`src/rtl/lemming_dig_arbiter.sv`:
```
// ---------------------------------------------------------------------------
// lemming_dig_arbiter
//
// Shares the level's single dig skill among NUM_LEMMINGS lemming walker FSMs.
// A player dig request for lemming i only counts if that lemming is eligible
// (walking on ground). Valid requests are granted round-robin. Each grant
// sends a one-cycle dig pulse, uses one unit of a finite dig budget, and is
// followed by COOLDOWN idle cycles.
//
// Ports:
//   clk          in   rising-edge clock
//   areset_n     in   asynchronous active-low reset
//   req          in   [NUM_LEMMINGS] level dig request per lemming
//   eligible     in   [NUM_LEMMINGS] lemming is walking with ground under it
//   budget_load  in   load budget from budget_value at the next edge
//   budget_value in   [BUDGET_W] budget load value
//   dig          out  [NUM_LEMMINGS] one-hot dig pulse (or all zero)
//   grant_id     out  [clog2(NUM_LEMMINGS)] index of the most recent grant
//   busy         out  high while in GRANT or COOLDOWN
//   budget       out  [BUDGET_W] remaining digs
//   denied       out  a valid request was refused because the budget is 0
// ---------------------------------------------------------------------------
module lemming_dig_arbiter #(
  parameter int NUM_LEMMINGS = 4,
  parameter int BUDGET_W     = 4,
  parameter int COOLDOWN     = 3,
  localparam int IDW         = (NUM_LEMMINGS > 1) ? $clog2(NUM_LEMMINGS) : 1
) (
  input  logic                    clk,
  input  logic                    areset_n,
  input  logic [NUM_LEMMINGS-1:0] req,
  input  logic [NUM_LEMMINGS-1:0] eligible,
  input  logic                    budget_load,
  input  logic [BUDGET_W-1:0]     budget_value,
  output logic [NUM_LEMMINGS-1:0] dig,
  output logic [IDW-1:0]          grant_id,
  output logic                    busy,
  output logic [BUDGET_W-1:0]     budget,
  output logic                    denied
);

  typedef enum logic [1:0] {
    ST_IDLE  = 2'd0,
    ST_GRANT = 2'd1,
    ST_COOL  = 2'd2
  } state_e;

  // Cooldown counter start value; unused when COOLDOWN is zero.
  localparam logic [3:0] CD_INIT = (COOLDOWN > 0) ? 4'(COOLDOWN - 1) : 4'd0;
  localparam logic [IDW-1:0] LAST_IDX = IDW'(NUM_LEMMINGS - 1);

  state_e                  state_q;
  logic [NUM_LEMMINGS-1:0] dig_q;
  logic [IDW-1:0]          grant_id_q;
  logic [IDW-1:0]          ptr_q;
  logic                    busy_q;
  logic [BUDGET_W-1:0]     budget_q;
  logic [BUDGET_W-1:0]     budget_d;
  logic                    denied_q;
  logic [3:0]              cnt_q;

  logic [NUM_LEMMINGS-1:0] valid_s;
  logic                    pick_found_s;
  logic [IDW-1:0]          pick_idx_s;
  logic [IDW-1:0]          ptr_d;
  logic [NUM_LEMMINGS-1:0] onehot_s;
  logic                    grant_s;

  // Round-robin search: first set bit of v at or after ptr, wrapping.
  // Scanning from the farthest offset down lets the nearest hit win last.
  // Returns {found, index}.
  function automatic logic [IDW:0] rr_pick(input logic [NUM_LEMMINGS-1:0] v,
                                           input logic [IDW-1:0]          ptr);
    logic [IDW:0] res;
    int           idx;
    res = '0;
    for (int k = NUM_LEMMINGS - 1; k >= 0; k--) begin
      idx = int'(ptr) + k;
      if (idx >= NUM_LEMMINGS) begin
        idx = idx - NUM_LEMMINGS;
      end
      if (v[idx]) begin
        res = {1'b1, idx[IDW-1:0]};
      end
    end
    return res;
  endfunction

  // Request qualification, round-robin pick and budget next-state.
  always_comb begin
    valid_s                    = req & eligible;
    {pick_found_s, pick_idx_s} = rr_pick(valid_s, ptr_q);
    grant_s  = (state_q == ST_IDLE) && pick_found_s && (budget_q != '0);
    onehot_s = {{(NUM_LEMMINGS-1){1'b0}}, 1'b1} << pick_idx_s;
    if (pick_idx_s == LAST_IDX) begin
      ptr_d = '0;
    end else begin
      ptr_d = pick_idx_s + 1'b1;
    end
    // A load wins over a same-cycle grant decrement; the grant still happens.
    if (budget_load) begin
      budget_d = budget_value;
    end else if (grant_s) begin
      budget_d = budget_q - 1'b1;
    end else begin
      budget_d = budget_q;
    end
  end

  // Arbiter FSM with registered outputs.
  always_ff @(posedge clk or negedge areset_n) begin
    if (!areset_n) begin
      state_q    <= ST_IDLE;
      dig_q      <= '0;
      grant_id_q <= '0;
      ptr_q      <= '0;
      busy_q     <= 1'b0;
      budget_q   <= '0;
      denied_q   <= 1'b0;
      cnt_q      <= 4'd0;
    end else begin
      budget_q <= budget_d;
      case (state_q)
        ST_IDLE: begin
          if (grant_s) begin
            state_q    <= ST_GRANT;
            grant_id_q <= pick_idx_s;
            ptr_q      <= ptr_d;
            dig_q      <= onehot_s;
            busy_q     <= 1'b1;
            denied_q   <= 1'b0;
          end else begin
            // Outside a grant, a found request can only mean budget is 0.
            state_q  <= ST_IDLE;
            dig_q    <= '0;
            busy_q   <= 1'b0;
            denied_q <= pick_found_s;
          end
        end
        ST_GRANT: begin
          dig_q    <= '0;
          denied_q <= 1'b0;
          if (COOLDOWN == 0) begin
            state_q <= ST_IDLE;
            busy_q  <= 1'b0;
          end else begin
            state_q <= ST_COOL;
            cnt_q   <= CD_INIT;
            busy_q  <= 1'b1;
          end
        end
        ST_COOL: begin
          dig_q    <= '0;
          denied_q <= 1'b0;
          if (cnt_q == 4'd0) begin
            state_q <= ST_IDLE;
            busy_q  <= 1'b0;
          end else begin
            cnt_q  <= cnt_q - 4'd1;
            busy_q <= 1'b1;
          end
        end
        default: begin
          state_q  <= ST_IDLE;
          dig_q    <= '0;
          busy_q   <= 1'b0;
          denied_q <= 1'b0;
          cnt_q    <= 4'd0;
        end
      endcase
    end
  end

  assign dig      = dig_q;
  assign grant_id = grant_id_q;
  assign busy     = busy_q;
  assign budget   = budget_q;
  assign denied   = denied_q;

endmodule

```
`config.mk`:
```
export PLATFORM = asap7
export DESIGN_NAME = lemming_dig_arbiter
export DESIGN_NICKNAME = d
export VERILOG_FILES = /design/src/rtl/lemming_dig_arbiter.sv
export SDC_FILE = /design/constraint.sdc
export NUM_CORES = 1
export LEC_CHECK = 0
export BUFFER_PORTS_ARGS = -buffer_cell BUFx4_ASAP7_75t_R
export CELL_PAD_IN_SITES_DETAIL_PLACEMENT = 0
export CELL_PAD_IN_SITES_GLOBAL_PLACEMENT = 1
export CORE_ASPECT_RATIO = 0.75
export CORE_MARGIN = 1
export CORE_UTILIZATION = 26
export CORNER = TC
export DETAILED_ROUTE_END_ITERATION = 16
export HOLD_SLACK_MARGIN = 6.0
export PLACE_DENSITY = 0.6
export SLEW_MARGIN = 15
export SYNTH_ARGS = -nofsm -noshare
export SYNTH_HDL_FRONTEND = slang
export SYNTH_SLANG_ARGS = --single-unit
```
`constraint.sdc`:
```
# times in ps, capacitances in fF
create_clock -name clk -period 215 [get_ports clk]
set_input_delay 32.25 -clock clk [delete_from_list [all_inputs] [get_ports clk]]
set_output_delay 32.25 -clock clk [all_outputs]
set_load 2 [all_outputs]
```
# Word-level counts from Yosys, hierarchy flattened

Cells that the tools add are included.

Memories: 0
Register bits after elaboration: 20
Bits in read-only memories: 0
Latch bits: 0
Bits of input ports: 15
RAM bits: 0

Divide/modulo/power cells: 0
Shift-type cells: 1
Add/subtract/negate cells: 10
Bitwise logic cells: 2
Eq/ne operators: 5
Multipliers: 0
Mux-type cells: 35
Reduce and logical (&&, ||, !) cells: 8
$lt $le $gt $ge: 8

Operators by type and width:

| cell                | number |
|---|---|
| $lt 32x4->1 const B | 4 |
| $mux 32             | 4 |
| $mux 4              | 5 |
| $mux 1              | 13 |
| $mux 3              | 4 |
| $pmux 4 s3          | 1 |
| $sub 3x3->4 const B | 3 |
| $ge 3x3->1 const B  | 3 |
| $bmux 1 s2          | 4 |
| $sub 4x1->4 const B | 2 |
| $add 2x2->3 const B | 2 |
| $pmux 2 s3          | 1 |
| $and 4x4->4         | 1 |
| $eq 2x2->1 const B  | 2 |
| $logic_not 4->1     | 1 |
| $mux 2              | 2 |
| $ne 2x2->1 const B  | 2 |
| $reduce_and 2->1    | 2 |
| $reduce_bool 4->1   | 1 |
| $shl 1x2->4 const A | 1 |
| $sub 2x3->4 const B | 1 |
| $add 2x1->3 const B | 1 |
| $ge 2x3->1 const B  | 1 |
| $pmux 1 s3          | 1 |
| other kinds (6)     | 7 |

# Logic depth before layout (Yosys ltp)

Gate-level depths: netlist of run 1.

Word-level depth: 14
Gate-level depth with buffers: 7
Gate-level depth less buffers: 6

# Worst setup path before layout of run 1

Ideal clock, no wire load.

Kind: reg-to-reg
Start: reg budget_q[0] (netlist: budget[0])
End: reg budget_q[1] (netlist: budget[1])
Slack: -20.5 ps
Library setup time: 19.0 ps
Path buffers: 1
Arrival: 216.5 ps
Cell stages (with the launch flop): 8
Path through: DFFASRHQNx1 > AND3x2 > AO221x1 > BUFx6f > INVx8 > AO21x1 > AND3x1 > AO21x1

Word-level cells in the longest chain between the ends: 3
Elaborated cells on any way between the ends: 6

Ends and longest elaborated chain:

| what                                             | RTL line | text |
|---|---|---|
| from (decl)                                      | 57       | `logic [BUDGET_W-1:0] budget_q;` |
| from (signal assigned)                           | 122      | `budget_q <= budget_d;` |
| $sub 4x1->4 or $reduce_bool 4->1 (tied branches) | 104, 93  |  |
| $mux 4 or $logic_and 1x1->1 (tied branches)      | 103, 93  |  |
| $mux 4 or $reduce_bool 2->1 (tied branches)      | --       |  |

Several ways; a longest one is shown, not always the timed one. The select of a mux whose other input is x is not followed.
A chain may end at the register's enable or synchronous reset.

# Worst setup path in the final report of run 1

Start: reg budget_q[1] (netlist: budget[1])
End: reg budget_q[1] (netlist: budget[1])

The elaborated chain is that of the path after synthesis.

==> flow_metrics.env, run 1 <==
export IMPL_reg2reg_depth=7
export IMPL_die_area_um2=96.02
export IMPL_clock_network_latency_to_the_later_pin_of_the_worst_skew_pair_ps=46
export IMPL_placeableCoreArea_um2=57.74
export IMPL_power_combinational_fraction_pct=59.7
export IMPL_final_max_slew_violation_count=0
export IMPL_preCtsSetupSlack_ps=-13.06
export IMPL_fin_total_pwr_mw=0.5781
export IMPL_ys_warnings_count=1
export IMPL_yosys_top_cells_area="DFFASRHQNx1_ASAP7_75t_R, AND2x2_ASAP7_75t_R, INVx1_ASAP7_75t_R, AND3x1_ASAP7_75t_R, AO21x1_ASAP7_75t_R"
export IMPL_clockBufferDepth=2
export IMPL_layout_setup_ws_ps=-11.76
export IMPL_seqCellArea_um2=7.582
export IMPL_detail_route_drc_violations=0
export IMPL_synth_yosys_seq_area_share_pct=48.15
export IMPL_synth_ff_latch_count=20
export IMPL_netlist_instances=109
export IMPL_i_o_pin_total=27
export IMPL_fp_dieW_um=10.99
export IMPL_setup_total_negative_slack_ps=-46.47
export IMPL_clock_power_share_pct=10.8
export IMPL_detailed_place_hpwl_um=243.8
export IMPL_cellPowerDensity_nw_per_um2=24740
export IMPL_grt_overflow=0
export IMPL_number_of_vias_after_detailed_routing=1189
export IMPL_detailedRoute_firstPassIterationCount=2
export IMPL_nets=198
export IMPL_finalWeightedCongestion=0.5313
export IMPL_violations="negative setup slack"
export IMPL_worst_relative_slew_slack_pct=73.01
export IMPL_start_kind="flop"
export IMPL_final_setup_skew_ps=4.210
export IMPL_wire_length_of_the_first_global_routing_pass_um=509
export IMPL_netSwitchingPower_mw=0.2003
export IMPL_ir_drop_uv=4990
export IMPL_min_path_cells=2
export IMPL_timing_hold_violations_final=0
export IMPL_syn2layout_area_growth_pct=48.43
export IMPL_rsz0062_at_grt="yes"
export IMPL_synthArstFlopShare_pct=100.0
export IMPL_post_synth_num_cell_types=27
export IMPL_max_cap_viol_count=0
export IMPL_multiInputGateArea_um2=6.969
export IMPL_place_detailed_instances=218
export IMPL_ys_dominant_reg_cell="DFFASRHQNx1_ASAP7_75t_R"
export IMPL_avgSynthCellArea_um2=0.1445
export IMPL_post_route_min_period_ps=226.8
export IMPL_cell_type_with_the_largest_total_area_after_synthesis="DFFASRHQNx1_ASAP7_75t_R"
export IMPL_ctsHtreeMaxLevel=1
export IMPL_tightest_hold_check_type="primary input to flop"
export IMPL_row_count=24
export IMPL_final_cells=230
export IMPL_power_share_sequential_pct=29.5
export IMPL_critical_path_s_slowest_cell="DFFASRHQNx1_ASAP7_75t_R"
export IMPL_critical_path_depth=7
export IMPL_cts_root_buf="BUFx2_ASAP7_75t_R"
export IMPL_grt_max_degree=21
export IMPL_detail_route_antenna_nets=0
export IMPL_worst_path_buf_inv=2
export IMPL_internal_power_summed_over_all_cells_mw=0.3777
export IMPL_critical_path_arrival_ps=260
export IMPL_cts_buffers=3
export IMPL_netlist_area_leader_share_pct=48.15
export IMPL_synth_most_common_cell="DFFASRHQNx1_ASAP7_75t_R"
export IMPL_critPathMaxFanout=6
export IMPL_drt_wirelength_per_cell_um=1.300
export IMPL_power_static_leakage_nw=17.21
export IMPL_timing_critical_path_mode_cell="AO21x1_ASAP7_75t_R"
export IMPL_nFillCells=305
export IMPL_critical_path_max_stage_delay_ps=67
export IMPL_run_status="finished, violations left"
export IMPL_detail_route_iter0_violations=25
export IMPL_drive_gt1_share_pct=45.60
export IMPL_critPathCaptureType="flop"
export IMPL_clk_pin_slew_worst_paths_ps=32
export IMPL_worst_path_dominant_cell_family="flip-flops"
export IMPL_clock_sinks=20
export IMPL_cts_tree="done"
export IMPL_vias_per_instance=5.170
export IMPL_sw_frac_of_total_pct=34.66
export IMPL_mapped_cell_area_um2=15.75
export IMPL_route_final_wire_length_um=299
export IMPL_crit_path_cell_trace="AND3x2 > AO221x1 > BUFx6f > INVx8 > AO21x1 > AND3x1 > AO21x1"
export IMPL_max_freq_mhz=4410
export IMPL_worst_slew_pin_transition_ps=86.38
export IMPL_criticalPathCategory="flop to flop"
export IMPL_crit_required_ps=248
export IMPL_setup_violations=8
export IMPL_final_core_util_pct=40.48
export IMPL_buffer_ports_inserted=26
export IMPL_diodes=0
export IMPL_die_height_um=8.740
export IMPL_most_common_library_cells_after_synthesis="DFFASRHQNx1_ASAP7_75t_R, INVx1_ASAP7_75t_R, AND2x2_ASAP7_75t_R, AND3x1_ASAP7_75t_R, AO21x1_ASAP7_75t_R"
export IMPL_vias_in_the_first_global_route=1158
export IMPL_portion_of_the_clock_cycle_consumed_by_the_worst_path_in_the_final_layout_pct=105.5
export IMPL_grt_total_usage_pct=4.062
export IMPL_initial_core_util_pct=27.27
-- cell type report --
cell class	instances	area share, %
repair buffers	52	21.96
multi-input cells	66	29.82
tie cells	20	3.743
flip-flops and latches	20	32.44
well taps	48	5.989
inverters	20	4.367
clock buffers	4	1.684
-- cell usage in the layout, fill, tap and decap left out, types with 4 or more instances in the layout --
master                   instances
AOI21x1_ASAP7_75t_R              4
DFFASRHQNx1_ASAP7_75t_R         20
TIEHIx1_ASAP7_75t_R             20
AND2x2_ASAP7_75t_R              11
BUFx4_ASAP7_75t_R               26
AND3x1_ASAP7_75t_R               8
BUFx6f_ASAP7_75t_R               4
INVx1_ASAP7_75t_R               16
BUFx2_ASAP7_75t_R                5
NAND2x1_ASAP7_75t_R              6
AO21x1_ASAP7_75t_R               8
BUFx3_ASAP7_75t_R               20
NOR2x1_ASAP7_75t_R               4
-- per-layer routing --
metal	global-route usage, %	routed length [µm]
M3	7.329	132
M2	9.074	126
M5	1.761	16
M7	0	0
M6	0	0
M4	1.826	24
-- per-stage QoR --
step	hold slack, ps	instance area, µm²
2_1_floorplan	11.09	16.58
3_3_place_gp	42.36	22.09
3_5_place_dp	42.74	22.09
4_1_cts	9.650	23.02
5_1_grt	7.793	23.37
6_report	9.983	23.37
-- power by group through the flow --
stage,Sequential [mW],Combinational (mW),Clock [mW]
after floorplan,0.181,0.198,0
after global placement,0.174,0.313,0
after detailed placement,0.175,0.314,0
after CTS,0.171,0.329,0.0640
after global routing,0.173,0.361,0.0670
final,0.170,0.345,0.0626
-- state kept, by name, indices dropped and copies added (netlist names) --
register,cells
busy,1
denied,1
dig,4
ptr_q,2
cnt_q,4
state_q,2
grant_id,2
budget,4
-- timing repair --
item,in CTS,in global routing
hold endpoints to repair,20,0
hold buffers,2,0
endpoints found under the setup margin,9,16
setup buffers,3,4
pin swaps,1,3
resized for setup,3,6
-- cells by family after synthesis --
group	count (synthesis)	share of synthesized area, %
flops	20	48.15
buf+inv	22	7.685
other cells	1	0.2778
simple gates	38	22.50
xor+xnor	3	3.056
compound gates	25	18.33
-- worst paths after layout --
kind / from / endpoint / slack, ps
min: budget_value[1] / budget[1] / 10
min in group asynchronous: areset_n / cnt_q[3] / 28
max: budget[1] / budget[1] / -12
max reg2reg: budget[1] / budget[1] / -12
min reg2reg: grant_id[1] / grant_id[1] / 70
max in group asynchronous: areset_n / state_q[0] / 162
Power figures use the tool's default switching activity.
==> inputs of run 2 (changes only) <==
--- a/config.mk
+++ b/config.mk
@@ -10,11 +10,11 @@
 export CELL_PAD_IN_SITES_GLOBAL_PLACEMENT = 1
 export CORE_ASPECT_RATIO = 0.75
 export CORE_MARGIN = 1
-export CORE_UTILIZATION = 26
+export CORE_UTILIZATION = 31
 export CORNER = TC
 export DETAILED_ROUTE_END_ITERATION = 16
 export HOLD_SLACK_MARGIN = 6.0
-export PLACE_DENSITY = 0.6
+export PLACE_DENSITY = 0.68
 export SLEW_MARGIN = 15
 export SYNTH_ARGS = -nofsm -noshare
 export SYNTH_HDL_FRONTEND = slang
==> flow_metrics.env, run 2 (synthesis results as in run 1) <==
export IMPL_violations="negative setup slack"
export IMPL_tightest_hold_check_type="primary input to flop"
export IMPL_row_count=22
export IMPL_final_cells=232
export IMPL_critical_path_arrival_ps=263
export IMPL_route_final_wire_length_um=298
export IMPL_number_of_vias_after_detailed_routing=1204
export IMPL_grt_total_usage_pct=4.792
export IMPL_detailed_place_hpwl_um=235.6
export IMPL_final_common_cell="BUFx4_ASAP7_75t_R"
export IMPL_wire_length_of_the_first_global_routing_pass_um=514
export IMPL_grt_max_degree=21
export IMPL_drt_wirelength_per_cell_um=1.284
export IMPL_buffer_ports_inserted=26
export IMPL_setup_total_negative_slack_ps=-108.0
export IMPL_rr_startpoint="ptr_q[0]"
export IMPL_ctsHtreeMaxLevel=1
export IMPL_cts_root_buf="BUFx2_ASAP7_75t_R"
export IMPL_clock_network_latency_to_the_later_pin_of_the_worst_skew_pair_ps=48
export IMPL_die_area_um2=83.59
export IMPL_vias_per_instance=5.190
export IMPL_initial_core_util_pct=32.51
export IMPL_nets=204
export IMPL_layout_setup_ws_ps=-16.97
export IMPL_critPathMaxFanout=4
export IMPL_max_cap_viol_count=0
export IMPL_place_detailed_instances=216
export IMPL_crit_required_ps=246
export IMPL_grt_overflow=0
export IMPL_detail_route_iter0_violations=16
export IMPL_critical_path_s_slowest_cell="DFFASRHQNx1_ASAP7_75t_R"
export IMPL_power_static_leakage_nw=18.15
export IMPL_cellPowerDensity_nw_per_um2=25660
export IMPL_cts_tree="done"
export IMPL_die_height_um=8.172
export IMPL_portion_of_the_clock_cycle_consumed_by_the_worst_path_in_the_final_layout_pct=107.9
export IMPL_rsz0062_at_grt="yes"
export IMPL_worst_slew_pin_transition_ps=87.02
export IMPL_run_status="finished, violations left"
export IMPL_critPathCaptureType="flop"
export IMPL_clk_pin_slew_worst_paths_ps=36
export IMPL_start_kind="flop"
export IMPL_cts_buffers=3
export IMPL_clock_sinks=20
export IMPL_final_max_slew_violation_count=0
export IMPL_startpoint="ptr_q[0]"
export IMPL_crit_path_cell_trace="BUFx3 > AO32x1 > AOI21x1 > NAND3x1 > NOR2x1 > AND2x2"
export IMPL_final_setup_skew_ps=4.960
export IMPL_hold_path_startpoint="budget_load"
export IMPL_layout_common_cells="BUFx4_ASAP7_75t_R, BUFx3_ASAP7_75t_R, DFFASRHQNx1_ASAP7_75t_R, TIEHIx1_ASAP7_75t_R, INVx1_ASAP7_75t_R"
export IMPL_timing_hold_violations_final=0
export IMPL_diodes=0
export IMPL_detail_route_antenna_nets=0
export IMPL_syn2layout_area_growth_pct=52.13
export IMPL_fp_dieW_um=10.23
export IMPL_max_freq_mhz=4311
export IMPL_preCtsSetupSlack_ps=-18.34
export IMPL_post_route_min_period_ps=232.0
export IMPL_nFillCells=257
export IMPL_i_o_pin_total=27
export IMPL_detail_route_drc_violations=0
export IMPL_worst_relative_slew_slack_pct=72.80
export IMPL_detailedRoute_firstPassIterationCount=4
export IMPL_placeableCoreArea_um2=48.43
export IMPL_seqCellArea_um2=7.582
export IMPL_critical_path_max_stage_delay_ps=72
export IMPL_clockBufferDepth=2
export IMPL_criticalPathCategory="flop to flop"
export IMPL_multiInputGateArea_um2=7.086
export IMPL_setup_violations=10
export IMPL_ir_drop_uv=7275
export IMPL_vias_in_the_first_global_route=1178
export IMPL_drive_gt1_share_pct=47.87
export IMPL_finalWeightedCongestion=0.5094
==> run 2: timing repair <==
action | CTS | global route
pin swaps | 11 | 8
hold buffers | 3 | 1
endpoints found under the setup margin | 11 | 16
hold endpoints to repair | 21 | 1
resized for setup | 7 | 9
setup buffers | 6 | 4
==> run 2: cell type report <==
cell class                      instances  share of cell area [%]
Sequential cell                        20                   31.65
Multi-Input combinational cell         66                   29.58
Timing Repair Buffer                   58                   23.80
Tap cell                               44                   5.356
Inverter                               20                   4.321
Tie cell                               20                   3.652
Clock buffer                            4                   1.643
==> run 2: report_power, final <==
part           internal, mW  leakage (nW)  switching (mW)  total, mW
clock                0.0300         0.443          0.0342     0.0642
sequential            0.147          3.27          0.0205      0.168
combinational         0.225          14.4           0.157      0.383
==> run 2: per-stage QoR <==
step	area, µm²	total power [mW]	utilization, %	hold WS [ps]
final	23.95	0.6147	49.46	8.545
after global routing	23.95	0.6394	49.46	6.657
after CTS	23.44	0.5940	48.40	6.499
after detailed placement	22.09	0.4999	45.61	42.77
after global placement	22.09	0.4962	45.61	42.73
after floorplan	16.58	0.3795	-	11.09
==> run 2: path summary, 6_finish.rpt <==
check | slack, ps | endpoint | depth (start not counted)
max | -17 | dig[3] | 6
min | 9 | budget[1] | 2
max reg2reg | -17 | dig[3] | 6
min reg2reg | 69 | grant_id[1] | 2
max in group asynchronous | 163 | dig[2] | 3
min in group asynchronous | 24 | cnt_q[2] | 3
==> run 2: critical path: cells and delay by family (launching register included) <==
| kind | cells | cell delay, ps |
|---|---|---|
| AOI/OAI and AO/OA | 2 | 47 |
| buffers and inverters | 1 | 29 |
| DFF | 1 | 72 |
| and+or+nand+nor | 3 | 66 |
==> run 2: per-layer routing <==
metal | part of all wire [%] | track usage, % | wire [µm] | vias to the layer above
M1 | - | - | - | 496
M2 | 37 | 10.55 | 111 | 646
M3 | 48 | 8.548 | 142 | 47
M4 | 7.7 | 2.054 | 23 | 15
M5 | 6.7 | 2.609 | 20 | 0
M6 | 0 | 0 | 0 | 0
M7 | 0 | 0 | 0 | -
==> inputs of run 3 (changes only) <==
==> config.mk (replaced) <==
export PLATFORM = asap7
export DESIGN_NAME = lemming_dig_arbiter
export DESIGN_NICKNAME = d
export VERILOG_FILES = /design/src/rtl/lemming_dig_arbiter.sv
export SDC_FILE = /design/constraint.sdc
export NUM_CORES = 1
export LEC_CHECK = 0
export ABC_AREA = 1
export BUFFER_PORTS_ARGS = -buffer_cell BUFx4_ASAP7_75t_R
export CELL_PAD_IN_SITES_DETAIL_PLACEMENT = 0
export CELL_PAD_IN_SITES_GLOBAL_PLACEMENT = 1
export CORE_MARGIN = 1
export CORE_UTILIZATION = 31
export CORNER = TC
export DETAILED_ROUTE_END_ITERATION = 16
export HOLD_SLACK_MARGIN = 6.0
export PLACE_DENSITY = 0.67
export SLEW_MARGIN = 0
export SYNTH_ARGS = -nofsm -noshare
export SYNTH_HDL_FRONTEND = slang
export SYNTH_SLANG_ARGS = --single-unit
==> flow_metrics.env, run 3 <==
export IMPL_run_status="finished, violations left"
export IMPL_violations="negative setup slack"
export IMPL_detailed_place_hpwl_um=348.2
export IMPL_detailedRoute_firstPassIterationCount=2
export IMPL_hold_path_startpoint="budget_load"
export IMPL_die_area_um2=108.2
export IMPL_min_path_cells=3
export IMPL_crit_required_ps=250
export IMPL_post_synth_num_cell_types=25
export IMPL_reg2reg_setup_slack_ps=-77
export IMPL_rr_startpoint="ptr_q[0]"
export IMPL_cell_type_with_the_largest_total_area_after_synthesis="DFFASRHQNx1_ASAP7_75t_R"
export IMPL_synth_most_common_cell="NOR2x1_ASAP7_75t_R"
export IMPL_drt_wirelength_per_cell_um=1.282
export IMPL_avgSynthCellArea_um2=0.1318
export IMPL_row_count=30
export IMPL_setup_total_negative_slack_ps=-953.1
export IMPL_crit_path_cell_trace="BUFx6f > AOI21x1 > INVx4 > NAND2x2 > OAI21x1 > OAI21x1 > NOR2x2 > BUFx3 > NOR2x1 > AO21x1"
export IMPL_diodes=0
export IMPL_rsz0062_at_grt="yes"
export IMPL_clock_sinks=20
export IMPL_ir_drop_uv=7338
export IMPL_grt_total_usage_pct=4.856
export IMPL_worst_relative_slew_slack_pct=72.47
export IMPL_setup_violations=15
export IMPL_tightest_hold_check_type="primary input to flop"
export IMPL_critical_path_arrival_ps=327
export IMPL_layout_common_cells="BUFx3_ASAP7_75t_R, BUFx4_ASAP7_75t_R, NOR2x1_ASAP7_75t_R"
export IMPL_holdWs_ps=16.97
export IMPL_clockBufferDepth=2
export IMPL_criticalPathCategory="flop to flop"
export IMPL_ctsHtreeMaxLevel=1
export IMPL_worst_slew_pin_transition_ps=88.08
export IMPL_cellPowerDensity_nw_per_um2=32520
export IMPL_number_of_vias_after_detailed_routing=1683
export IMPL_start_kind="flop"
export IMPL_wl_m4_um=26
export IMPL_grt_max_degree=21
export IMPL_detail_route_antenna_nets=0
export IMPL_drive_gt1_share_pct=43.61
export IMPL_detail_route_iter0_violations=8
export IMPL_layout_setup_ws_ps=-77.24
export IMPL_syn2layout_area_growth_pct=45.97
export IMPL_grt_overflow=0
export IMPL_buffer_ports_inserted=26
export IMPL_max_freq_mhz=3422
export IMPL_power_combinational_fraction_pct=76.2
export IMPL_most_common_library_cells_after_synthesis="NOR2x1_ASAP7_75t_R, INVx1_ASAP7_75t_R, DFFASRHQNx1_ASAP7_75t_R, NAND2x1_ASAP7_75t_R, OAI21x1_ASAP7_75t_R"
export IMPL_internal_power_summed_over_all_cells_mw=0.5681
export IMPL_netSwitchingPower_mw=0.4706
export IMPL_cts_tree="done"
export IMPL_cts_root_buf="BUFx2_ASAP7_75t_R"
export IMPL_power_share_sequential_pct=18.8
export IMPL_max_cap_viol_count=0
export IMPL_die_height_um=10.40
export IMPL_reg2reg_depth=10
export IMPL_final_core_util_pct=47.12
export IMPL_dr_wl_m3_um=196
export IMPL_detail_route_drc_violations=0
export IMPL_wl_m2_um=182
export IMPL_timing_critical_path_mode_cell="OAI21x1_ASAP7_75t_R"
export IMPL_worst_path_buf_inv=3
export IMPL_route_final_wire_length_um=418
export IMPL_worst_r2r_endpoint="grant_id[0]"
export IMPL_post_route_min_period_ps=292.2
export IMPL_fin_total_pwr_mw=1.039
export IMPL_final_common_cell="BUFx3_ASAP7_75t_R"
export IMPL_yosys_top_cells_area="DFFASRHQNx1_ASAP7_75t_R, NOR2x1_ASAP7_75t_R, OAI21x1_ASAP7_75t_R, AOI21x1_ASAP7_75t_R, NAND2x1_ASAP7_75t_R"
export IMPL_critPathMaxFanout=9
export IMPL_synth_yosys_seq_area_share_pct=34.64
export IMPL_initial_core_util_pct=32.28
export IMPL_final_setup_skew_ps=4.768
export IMPL_synth_ff_latch_count=20
export IMPL_placed_cell_area_um2=30.37
export IMPL_vias_in_the_first_global_route=1624
export IMPL_clock_power_share_pct=4.9
export IMPL_synthArstFlopShare_pct=100.0
export IMPL_sw_frac_of_total_pct=45.30
export IMPL_place_detailed_instances=309
export IMPL_final_max_slew_violation_count=0
export IMPL_ys_dominant_reg_cell="DFFASRHQNx1_ASAP7_75t_R"
export IMPL_power_static_leakage_nw=23.75
export IMPL_critical_path_max_stage_delay_ps=70
export IMPL_final_cells=326
export IMPL_portion_of_the_clock_cycle_consumed_by_the_worst_path_in_the_final_layout_pct=135.9
export IMPL_worst_path_dominant_cell_family="compound AO/OA/AOI/OAI gates"
export IMPL_nFillCells=396
export IMPL_final_cell_area_um2=31.94
export IMPL_critical_path_s_slowest_cell="DFFASRHQNx1_ASAP7_75t_R"
export IMPL_clk_pin_slew_worst_paths_ps=34
export IMPL_critPathCaptureType="flop"
export IMPL_i_o_pin_total=27
export IMPL_netlist_instances=166
export IMPL_clock_network_latency_to_the_later_pin_of_the_worst_skew_pair_ps=47
export IMPL_wire_length_of_the_first_global_routing_pass_um=697
export IMPL_placeableCoreArea_um2=67.80
export IMPL_fp_dieW_um=10.40
export IMPL_ys_warnings_count=1
export IMPL_timing_hold_violations_final=0
export IMPL_vias_per_instance=5.163
export IMPL_cts_buffers=3
export IMPL_finalWeightedCongestion=0.5517
export IMPL_preCtsSetupSlack_ps=-79.07
export IMPL_mapped_cell_area_um2=21.89
export IMPL_nets=282
export IMPL_netlist_area_leader_share_pct=34.64
export IMPL_whs_endpoint="budget[0]"
## run 3: cell types whose count changed after synthesis, moves of 4 or more
cell / delta
NAND2x1_ASAP7_75t_R: +14
AND2x2_ASAP7_75t_R: -4
NAND3x1_ASAP7_75t_R: +5
NOR2x1_ASAP7_75t_R: +18
AOI21x1_ASAP7_75t_R: +12
OAI21x1_ASAP7_75t_R: +15
AND3x1_ASAP7_75t_R: -7
## run 3: what timing repair did
action | in CTS | in global routing
pin swaps | 2 | 4
setup endpoints to repair | 18 | 19
gates resized for setup | 0 | 6
setup buffers | 5 | 3
endpoints found under the hold margin | 22 | 0
gates cloned | 0 | 0
hold buffers | 5 | 0
## run 3: cells by family (layout without fill, tap and decap cells)
logic type	after synthesis	in the layout	synth area share, %
simple gates	66	66	30.25
flops	20	20	34.64
buf+inv	29	110	8.594
compound gates	46	46	23.38
xor+xnor	4	4	2.931
other cells	1	20	0.1999
## run 3: layer usage
layer	up-vias	GRT usage, %	part of all wire, %
M1	706	-	-
M2	898	11.43	44
M3	64	9.489	47
M4	15	1.700	6.2
M5	0	0.9992	2.9
M6	0	0	0
M7	-	0	0
## run 3: cell type report
type,instances,area (µm²),share of cell area (%)
Sequential cell,20,7.582,23.73
Tap cell,60,1.750,5.477
Inverter,25,1.239,3.880
Tie cell,20,0.8748,2.738
Clock buffer,3,0.2187,0.6846
Clock inverter,1,0.07290,0.2282
Timing Repair Buffer,81,7.640,23.92
Multi-Input combinational cell,116,12.57,39.34
## run 3: worst max path at each step
stage / startpoint / end / depth (start not counted)
finish: ptr_q[0] / grant_id[0] / 10
global route: ptr_q[0] / grant_id[0] / 10
CTS: ptr_q[0] / grant_id[0] / 10
detailed placement: ptr_q[0] / grant_id[0] / 10
global placement: ptr_q[0] / grant_id[0] / 10
floorplan: ptr_q[0] / budget[0] / 9
## run 3: worst register-to-register path: cells and delay by family, from the launching register on
| kind | cells | stage delay [ps] |
|---|---|---|
| AO/OA/AOI/OAI | 4 | 84 |
| buffers and inverters | 3 | 72 |
| AND/OR/NAND/NOR | 3 | 54 |
| flip-flops | 1 | 70 |
## run 3: power groups by stage
| stage | combinational, mW | clock [mW] | sequential, mW |
|---|---|---|---|
| 6_report | 0.792 | 0.0513 | 0.195 |
| 2_1_floorplan | 0.526 | 0 | 0.199 |
| 5_1_grt | 0.828 | 0.0555 | 0.198 |
| 3_5_place_dp | 0.753 | 0 | 0.199 |
| 3_3_place_gp | 0.753 | 0 | 0.199 |
| 4_1_cts | 0.778 | 0.0531 | 0.195 |
